--- src/rtl/arbiter_pkg.sv ---
// Shared types and helpers for the round-robin arbiter.
//   arb_state_t   : FSM state encoding (IDLE, BUSY)
//   MAX_CHANNELS  : upper bound on the requester count
//   onehot()      : binary index -> one-hot vector, MAX_CHANNELS wide
package arbiter_pkg;

  localparam int MAX_CHANNELS  = 8;
  localparam int MAX_SEL_WIDTH = $clog2(MAX_CHANNELS);

  typedef enum logic {
    IDLE = 1'b0,
    BUSY = 1'b1
  } arb_state_t;

  // Callers narrow the result to their own channel count with a size cast.
  function automatic logic [MAX_CHANNELS-1:0] onehot(input logic [MAX_SEL_WIDTH-1:0] index);
    logic [MAX_CHANNELS-1:0] v;
    v        = '0;
    v[index] = 1'b1;
    return v;
  endfunction

endpackage

--- src/rtl/rr_priority_picker.sv ---
// Combinational rotating-priority picker.
// Finds the first set request bit scanning upward from i_ptr, wrapping
// modulo CHANNELS.
//   i_request : request vector
//   i_ptr     : index of the highest-priority channel
//   o_found   : at least one request is set
//   o_winner  : index of the chosen channel (valid when o_found)
module rr_priority_picker
  import arbiter_pkg::*;
#(
  parameter  int CHANNELS  = 8,
  localparam int SEL_WIDTH = $clog2(CHANNELS)
) (
  input  logic [CHANNELS-1:0]  i_request,
  input  logic [SEL_WIDTH-1:0] i_ptr,
  output logic                 o_found,
  output logic [SEL_WIDTH-1:0] o_winner
);

  // The doubled vector only needs 2*CHANNELS-1 bits: the largest index
  // read is (CHANNELS-1) + (CHANNELS-1).
  logic [2*CHANNELS-2:0] w_doubled;
  logic [CHANNELS-1:0]   w_rotated;
  logic [SEL_WIDTH-1:0]  w_offset;

  always_comb begin
    w_doubled = {i_request[CHANNELS-2:0], i_request};
    w_rotated = '0;
    for (int i = 0; i < CHANNELS; i++) begin
      w_rotated[i] = w_doubled[i + int'(i_ptr)];
    end

    // Lowest set bit of the rotated vector is the offset from i_ptr.
    w_offset = '0;
    for (int i = CHANNELS - 1; i >= 0; i--) begin
      if (w_rotated[i]) begin
        w_offset = SEL_WIDTH'(i);
      end
    end

    o_found  = |i_request;
    // CHANNELS is a power of two, so the add wraps modulo CHANNELS for free.
    o_winner = i_ptr + w_offset;
  end

endmodule

--- src/rtl/round_robin_arbiter.sv ---
// Round-robin arbiter feeding the select input of the 8-to-1 mux.
// A grant is held for a whole burst; the burst closes on a last-beat
// transfer, on the owner dropping its request, or on the beat limit.
//   i_clock    : system clock, rising edge
//   i_reset    : asynchronous active-high reset
//   i_request  : per-channel request level
//   i_last     : final beat of the granted burst
//   i_ready    : downstream accepts the current beat
//   o_valid    : a grant is active
//   o_grant    : one-hot grant, zero when idle
//   o_select   : binary granted index, held while idle
//   o_preempt  : one-cycle pulse after a beat-limit release
//
// state | meaning
// IDLE  | no grant; waiting for any request
// BUSY  | grant held for o_select until the burst ends
module round_robin_arbiter
  import arbiter_pkg::*;
#(
  parameter  int CHANNELS  = 8,
  parameter  int MAX_BEATS = 16,
  localparam int SEL_WIDTH = $clog2(CHANNELS)
) (
  input  logic                 i_clock,
  input  logic                 i_reset,
  input  logic [CHANNELS-1:0]  i_request,
  input  logic                 i_last,
  input  logic                 i_ready,
  output logic                 o_valid,
  output logic [CHANNELS-1:0]  o_grant,
  output logic [SEL_WIDTH-1:0] o_select,
  output logic                 o_preempt
);

  localparam int CNT_W = (MAX_BEATS > 0) ? $clog2(MAX_BEATS + 1) : 1;
  localparam logic [CNT_W-1:0] LIMIT = CNT_W'(MAX_BEATS);

  arb_state_t           r_state;
  logic                 r_valid;
  logic [CHANNELS-1:0]  r_grant;
  logic [SEL_WIDTH-1:0] r_select;
  logic                 r_preempt;
  logic [SEL_WIDTH-1:0] r_ptr;
  logic [CNT_W-1:0]     r_count;

  arb_state_t           w_next_state;
  logic                 w_next_valid;
  logic [CHANNELS-1:0]  w_next_grant;
  logic [SEL_WIDTH-1:0] w_next_select;
  logic                 w_next_preempt;
  logic [SEL_WIDTH-1:0] w_next_ptr;
  logic [CNT_W-1:0]     w_next_count;

  logic                 w_xfer;
  logic                 w_last_end;
  logic                 w_abandon;
  logic                 w_limit_end;
  logic                 w_end;
  logic [CNT_W-1:0]     w_cnt_inc;
  logic [SEL_WIDTH-1:0] w_select_inc;
  logic [SEL_WIDTH-1:0] w_pick_ptr;
  logic                 w_found;
  logic [SEL_WIDTH-1:0] w_winner;
  logic [CHANNELS-1:0]  w_winner_grant;

  always_comb begin
    w_xfer       = r_valid & i_ready;
    w_cnt_inc    = r_count + CNT_W'(1);
    w_select_inc = r_select + SEL_WIDTH'(1);
    w_last_end   = w_xfer & i_last;
    w_abandon    = ~i_request[r_select];
    w_limit_end  = (MAX_BEATS != 0) && w_xfer && (w_cnt_inc == LIMIT);
    w_end        = (r_state == BUSY) && (w_last_end || w_abandon || w_limit_end);
    // While busy the picker is only consulted at grant end, where the
    // just-finished channel becomes lowest priority.
    w_pick_ptr   = (r_state == BUSY) ? w_select_inc : r_ptr;
  end

  rr_priority_picker #(
    .CHANNELS (CHANNELS)
  ) u_picker (
    .i_request (i_request),
    .i_ptr     (w_pick_ptr),
    .o_found   (w_found),
    .o_winner  (w_winner)
  );

  assign w_winner_grant = CHANNELS'(onehot(MAX_SEL_WIDTH'(w_winner)));

  always_comb begin
    w_next_state   = r_state;
    w_next_valid   = r_valid;
    w_next_grant   = r_grant;
    w_next_select  = r_select;
    w_next_preempt = 1'b0;
    w_next_ptr     = r_ptr;
    w_next_count   = r_count;

    case (r_state)
      IDLE: begin
        if (w_found) begin
          w_next_state  = BUSY;
          w_next_valid  = 1'b1;
          w_next_grant  = w_winner_grant;
          w_next_select = w_winner;
          w_next_count  = '0;
        end
      end

      BUSY: begin
        if (w_end) begin
          w_next_ptr     = w_select_inc;
          w_next_count   = '0;
          // Pulse only when the beat limit alone closed the burst.
          w_next_preempt = w_limit_end & ~w_last_end & ~w_abandon;
          if (w_found) begin
            w_next_grant  = w_winner_grant;
            w_next_select = w_winner;
          end else begin
            w_next_state = IDLE;
            w_next_valid = 1'b0;
            w_next_grant = '0;
          end
        end else if (w_xfer) begin
          w_next_count = w_cnt_inc;
        end
      end

      default: begin
        w_next_state = IDLE;
        w_next_valid = 1'b0;
        w_next_grant = '0;
      end
    endcase
  end

  always_ff @(posedge i_clock or posedge i_reset) begin
    if (i_reset) begin
      r_state   <= IDLE;
      r_valid   <= 1'b0;
      r_grant   <= '0;
      r_select  <= '0;
      r_preempt <= 1'b0;
      r_ptr     <= '0;
      r_count   <= '0;
    end else begin
      r_state   <= w_next_state;
      r_valid   <= w_next_valid;
      r_grant   <= w_next_grant;
      r_select  <= w_next_select;
      r_preempt <= w_next_preempt;
      r_ptr     <= w_next_ptr;
      r_count   <= w_next_count;
    end
  end

  assign o_valid   = r_valid;
  assign o_grant   = r_grant;
  assign o_select  = r_select;
  assign o_preempt = r_preempt;

endmodule

--- config.mk ---
export PLATFORM = ihp-sg13g2
export DESIGN_NAME = round_robin_arbiter
export DESIGN_NICKNAME = d
export VERILOG_FILES = /design/src/rtl/arbiter_pkg.sv /design/src/rtl/rr_priority_picker.sv /design/src/rtl/round_robin_arbiter.sv
export SDC_FILE = /design/constraint.sdc
export NUM_CORES = 1
export LEC_CHECK = 0
export BUFFER_PORTS_ARGS = -buffer_cell sg13g2_buf_4
export CELL_PAD_IN_SITES_DETAIL_PLACEMENT = 0
export CELL_PAD_IN_SITES_GLOBAL_PLACEMENT = 1
export CORE_UTILIZATION = 30
export DETAILED_ROUTE_END_ITERATION = 10
export GPL_ROUTABILITY_DRIVEN = 0
export GPL_TIMING_DRIVEN = 0
export PLACE_DENSITY_LB_ADDON = 0.1
export SLEW_MARGIN = 40
export SYNTH_ARGS = -nofsm -noshare
export SYNTH_HDL_FRONTEND = slang
export SYNTH_HIERARCHICAL = 1
export SYNTH_SLANG_ARGS = --single-unit
--- constraint.sdc ---
create_clock -name i_clock -period 5 [get_ports i_clock]
set_input_delay 0.5 -clock i_clock [delete_from_list [all_inputs] [get_ports i_clock]]
set_output_delay 0.5 -clock i_clock [all_outputs]
set_load 0.02 [all_outputs]
==> results of run 1 <==
==> sequential cells by signal, indices dropped and copies added, names as in the netlist <==
signal,count
o_grant,8
r_count,5
o_select,3
r_ptr,3
o_preempt,1
o_valid,1
r_state,1
==> through the flow <==
stage	cells	area, um2	hold WS, ns
finish	228	3583	0.2868
global route	228	3583	0.3029
CTS	228	3583	0.2923
global placement	212	3435	0.2733
detailed placement	221	3500	0.2789
floorplan	188	3086	0.2626
==> synthesized netlist by cell type (2+ instances only) <==
master / count
buf_16: 2
nand3b_1: 2
a21o_1: 3
inv_1: 9
nand2b_1: 10
nand2_1: 30
and2_1: 3
a21oi_2: 3
dfrbpq_1: 22
nand4_1: 6
mux2_1: 7
or2_1: 4
nor4_1: 2
or3_1: 3
o21ai_1: 24
nor3_1: 5
a21oi_1: 8
nor2_1: 10
buf_8: 2
mux2_2: 6
xnor2_1: 7
buf_4: 2
mux4_1: 8
==> cell type report <==
cell class | count | area (um2) | share of cell area, %
multi-input cells | 149 | 1776 | 49.57
flip-flops and latches | 22 | 1078 | 30.08
repair buffers | 33 | 413.7 | 11.54
plain buffers | 8 | 183.3 | 5.114
clock buffers | 5 | 72.58 | 2.025
inverters | 9 | 48.99 | 1.367
clock inverters | 2 | 10.89 | 0.3038
==> metal layers <==
metal	wire length, um	global-route usage, %
Metal5	8	0
Metal4	69	0.07605
Metal3	2668	7.973
Metal2	3163	10.93
==> cells by family after synthesis <==
logic type	synth area share [%]
buf+inv	7.525
xor+xnor	3.762
mux	17.87
simple gates	23.40
flops	34.92
compound gates	12.52
==> worst paths after layout <==
| path | from | to | depth (start not counted) |
|---|---|---|---|
| max in group asynchronous | i_reset | o_preempt | 4 |
| max | o_select[0] | o_grant[7] | 15 |
| min in group asynchronous | i_reset | r_count[3] | 3 |
| min | o_grant[6] | o_grant[6] | 2 |
| min reg2reg | o_grant[6] | o_grant[6] | 2 |
| max reg2reg | o_select[0] | o_grant[7] | 15 |
==> critical path, stage by stage (launching register included) <==
cell and delay [ns]:
dfrbpq_1 0.25, buf_8 0.11, buf_1 0.16, xnor2_1 0.13, a21oi_1 0.16, buf_8 0.12, buf_1 0.24, mux4_1 0.31
mux2_1 0.15, o21ai_1 0.17, a21oi_2 0.12, a221oi_1 0.20, xnor2_1 0.13, inv_1 0.07, or2_2 0.18, o21ai_1 0.10
==> flow_summary.ini, run 1 <==
[status]
outcome = finished, final reports clean

[placement]
pre_cts_slack_ns = 2.254
port_buf_inserts = 24
dp_hpwl_mm = 4.683

[timing]
total_count_of_hold_check_failures_in_the_final_report = 0
fin_skew_ns = 0.002850
report.final.slew_viol_count = 0
fmax_mhz = 367.6
drv_fanout = 0
setup_slack_ns = 2.280
setup_repair_after_global_routing_missed_its_margin = false
worst_slew_pin_slew_ns = 0.3147
finalSetupViolations = 0
timing.final.crit_period_ns = 2.720
slew_headroom_pct = 87.45
layout_worst_path_cycle_share_pct = 54.40
timing.setup.tns_ns = 0

[finish]
layout_common_cells = buf_4 (31), nand2_1 (30), o21ai_1 (24)
layout_commonest_cell = buf_4
final_nets = 240
drive_above_1_share_pct = 21.49
fill_cells = 644
postLayoutCoreUtil_pct = 36.17
area_growth_syn_to_layout_pct = 16.11
num_antenna_cells = 0

[synth]
synth_cell_types = 33
synth_area_um2 = 3086
synth_largest_type_area_fraction_pct = 34.92
seq_cells_post_synth = 22
postSynth.topFlopCell = dfrbpq_1
synth.net_count = 200
cell_taking_the_most_area_after_synthesis = dfrbpq_1
ys_warn_count = 4
synth.yosys.seq_area_share_pct = 34.92
synthesis.area_per_instance_um2 = 16.42
synth_top_cells_by_area = dfrbpq_1 (35%), mux4_1 (9.9%), nand2_1 (7.1%)
synthesis.instances = 188

[detailed_routing]
finalWirelength_mm = 5.909
ant_nets = 0
post_drt_wl_per_cell_um = 25.92
drt_iter0_markers = 78
routed-via-count = 1415
drt_pass1_iterations = 4
drc = 0
via_per_inst = 6.206

[setup_path]
worst_ep_arrival_time_ns = 2.78
cp-end-kind = flip-flop
required_time_at_the_endpoint_of_the_critical_path_ns = 5.06
crit_path_max_fanout = 8
crit_type = flip-flop to flip-flop
worst_setup_path_start_kind = flip-flop
r2r_setup_slack_ns = 2.28

[global_route]
initial_antenna_violation_count = 0
number_of_global_route_vias_before_repair = 1531
wire_length_of_the_first_global_routing_pass_mm = 9.705
maximum_number_of_pins_on_one_net_before_global_route_repair = 9
grt-ovfl-total = 0
grt_util_all_layers_pct = 4.664

[clocking]
cts.root.buffer_cell = buf_4
numCtsBuffers = 5
number_of_gates_resized_after_cts = 0
cts_buffer_depth = 2
cts_num_sinks = 22
path_clk_slew_ns = 0.04
h-tree-depth = 2
cts_tree = built
clk_latency_ns = 0.19
post-cts-setup-buffer-count = 0
hold_buffers = 0

[floorplanning]
floorplan.io_pins = 25
die_w_um = 136.4
row_count = 26
dieHeight_um = 136.4
fp.coreArea_um2 = 9907
tap_cells = 0
die_area_um2 = 18610
start_util_pct = 31.15

[job]
maxCapViolCount = 0

[worst_hold_path]
hold_path_class = flip-flop to flip-flop
Power of run 1 is left out: the tool's default activity adds up to more than one toggle a clock period on the data nets, which glitch-free logic cannot reach.
==> run 2, diff against run 1 <==
Settings changed: ABC_AREA set to 1.
Clock period 5 ns to 2.66 ns, I/O delays scaled along.
==> run 2 against run 1 <==
  * Global-route usage grew 0.43 points
  * First-iteration DRC count grew 24%
  * Clock-buffer cell count is the same
  * Die area grew 9.7%
  * Register-to-register slack lost 2.0 ns
  * Sequential share of layout area shrank 3.6 points
  * Sequential cell count is the same
  * Via count grew 33%
  * Utilization shrank 0.31 points
  * Clock skew grew 0.0012 ns
  * Maximum frequency grew 13%
  * Area after synthesis grew 13%
  * Critical path type unchanged
==> flow_summary.ini, run 2 <==
[finish]
area_growth_syn_to_layout_pct = 16.77
drive_above_1_share_pct = 21.13
postLayoutCellArea_um2 = 4081
final_nets = 348
layout_commonest_cell = nand2_1
num_antenna_cells = 0
layout_common_cells = nand2_1 (80), nand3_1 (52), buf_4 (32)
largest_register_ff_count = 8

[setup_path]
crit_type = flip-flop to flip-flop
worst_ep_arrival_time_ns = 2.48
required_time_at_the_endpoint_of_the_critical_path_ns = 2.73
worst_setup_path_start_kind = flip-flop
crit_path_max_fanout = 8
cp-end-kind = flip-flop

[detailed_routing]
routed-via-count = 1880
drt_pass1_iterations = 4
post_drt_wl_per_cell_um = 21.68
drt_iter0_markers = 97
finalWirelength_mm = 7.283
ant_nets = 0
via_per_inst = 5.595
drc = 0

[worst_hold_path]
hold_path_class = flip-flop to flip-flop

[synth]
post_synth_xor_area_fraction_pct = 5.815
synth.area.mux_share_pct = 0
combinational_family_with_the_most_area_after_synthesis = simple AND/OR/NAND/NOR gates
synth_largest_type_area_fraction_pct = 30.84
postSynth.topFlopCell = dfrbpq_1
post-synth-top-count-cell = nand2_1
synth_top_cells_by_area = dfrbpq_1 (31%), nand2_1 (17%), nand3_1 (13%)
synth_area_um2 = 3495
synthesis.instances = 289
synthesis.area_per_instance_um2 = 12.09
synth.net_count = 301
synth_compound_area_share_pct = 5.296
synthTopCellsByCount = nand2_1 (82), nand3_1 (52), inv_1 (30)
synth-simple-area-share_pct = 47.25
seq_cells_post_synth = 22
synth.yosys.seq_area_share_pct = 30.84
synth_cell_types = 29
cell_taking_the_most_area_after_synthesis = dfrbpq_1
ys_warn_count = 4

[timing]
worst_slew_pin_slew_ns = 0.2573
fmax_mhz = 415.8
layout_worst_path_cycle_share_pct = 90.41
finalSetupViolations = 0
drv_fanout = 0
report.final.slew_viol_count = 0
total_count_of_hold_check_failures_in_the_final_report = 0
fin_skew_ns = 0.004086
slew_headroom_pct = 89.74
timing.final.crit_period_ns = 2.405
setup_repair_after_global_routing_missed_its_margin = false

[job]
maxCapViolCount = 0

[clocking]
numCtsBuffers = 5
clk_latency_ns = 0.19
path_clk_slew_ns = 0.05
cts.root.buffer_cell = buf_4
cts_buffer_depth = 2
cts_num_sinks = 22
h-tree-depth = 2
hold_buffers = 0
cts_tree = built

[global_route]
grt-ovfl-total = 0
grt_util_all_layers_pct = 5.093
initial_antenna_violation_count = 0
wire_length_of_the_first_global_routing_pass_mm = 11.97
number_of_global_route_vias_before_repair = 1969
maximum_number_of_pins_on_one_net_before_global_route_repair = 9

[floorplanning]
row_count = 28
floorplan.io_pins = 25
die_w_um = 142.9
die_area_um2 = 20430
tap_cells = 0
start_util_pct = 30.71
fp.coreArea_um2 = 11380
dieHeight_um = 142.9

[placement]
port_buf_inserts = 24
dpl_cell_area_um2 = 3915
dp_hpwl_mm = 5.849

[status]
outcome = finished, final reports clean
[run 2: metal layers]
layer   wire length, um  up-vias  global-route usage (%)
Metal1                -     1041                       -
Metal2             3782      825                   11.49
Metal3             3465       14                   9.108
Metal4               36        0                       0
Metal5                0        -                       0
[run 2: worst max-delay path: stages (launching register included)]
cell and delay [ns]:
dfrbpq_2 0.21, buf_8 0.08, buf_2 0.12, xnor2_1 0.14, a21oi_2 0.13, buf_16 0.10, buf_4 0.10, nor2_2 0.11
xnor2_1 0.13, buf_2 0.12, nand3_1 0.08, nand2_1 0.05, nand2_1 0.06, nand2_1 0.05, nand2_2 0.05, nand2b_2 0.04
xnor2_1 0.09, nand3_1 0.12, nand2_1 0.06, nand2_1 0.06, nand2_2 0.07, inv_2 0.05, nor3_1 0.11, nand3_1 0.12
nand2_1 0.06
[run 2: final timing paths]
| path | from | end | slack [ns] | cells after the start |
|---|---|---|---|---|
| min reg2reg | r_ptr[2] | r_ptr[2] | 0.30 | 2 |
| min | r_ptr[2] | r_ptr[2] | 0.30 | 2 |
| max in group asynchronous | i_reset | r_count[1] | 1.80 | 4 |
| min in group asynchronous | i_reset | r_count[3] | 0.54 | 3 |
| max | o_select[0] | o_grant[7] | 0.25 | 24 |
| max reg2reg | o_select[0] | o_grant[7] | 0.25 | 24 |
[run 2: kinds of logic (layout without fill, tap and decap cells)]
logic type | count (synthesis) | count (layout)
AND/OR/NAND/NOR | 195 | 195
buffers and inverters | 40 | 87
flip-flops | 22 | 22
XOR/XNOR | 14 | 14
AO/OA/AOI/OAI | 18 | 18
[run 2: final cells by class]
class,count,area [um2]
Fill cell,778,7299
Multi-Input combinational cell,227,2056
Sequential cell,22,1080
Timing Repair Buffer,40,482.6
Buffer,9,206.8
Inverter,31,172.4
Clock buffer,5,72.58
Clock inverter,2,10.89
[run 2: repair_timing]
action | in CTS | in global routing
endpoints found under the setup margin | 9 | 8
gates resized for setup | 4 | 7
setup buffers | 1 | 5
pin swaps | 2 | 6
[run 2: per-stage QoR]
step	std cells	setup slack, ns	setup TNS [ns]	util, %	hold WS, ns
3_3_place_gp	313	0.1881	0	33.77	0.2787
4_1_cts	331	0.05321	0	35.33	0.2989
5_1_grt	336	0.002200	0	35.86	0.3121
6_report	336	0.2550	0	35.86	0.2953
2_1_floorplan	289	0.4802	0	-	0.2676
3_5_place_dp	323	-0.2750	-1.684	34.41	0.2844
Power of run 2 is left out for the same reason.
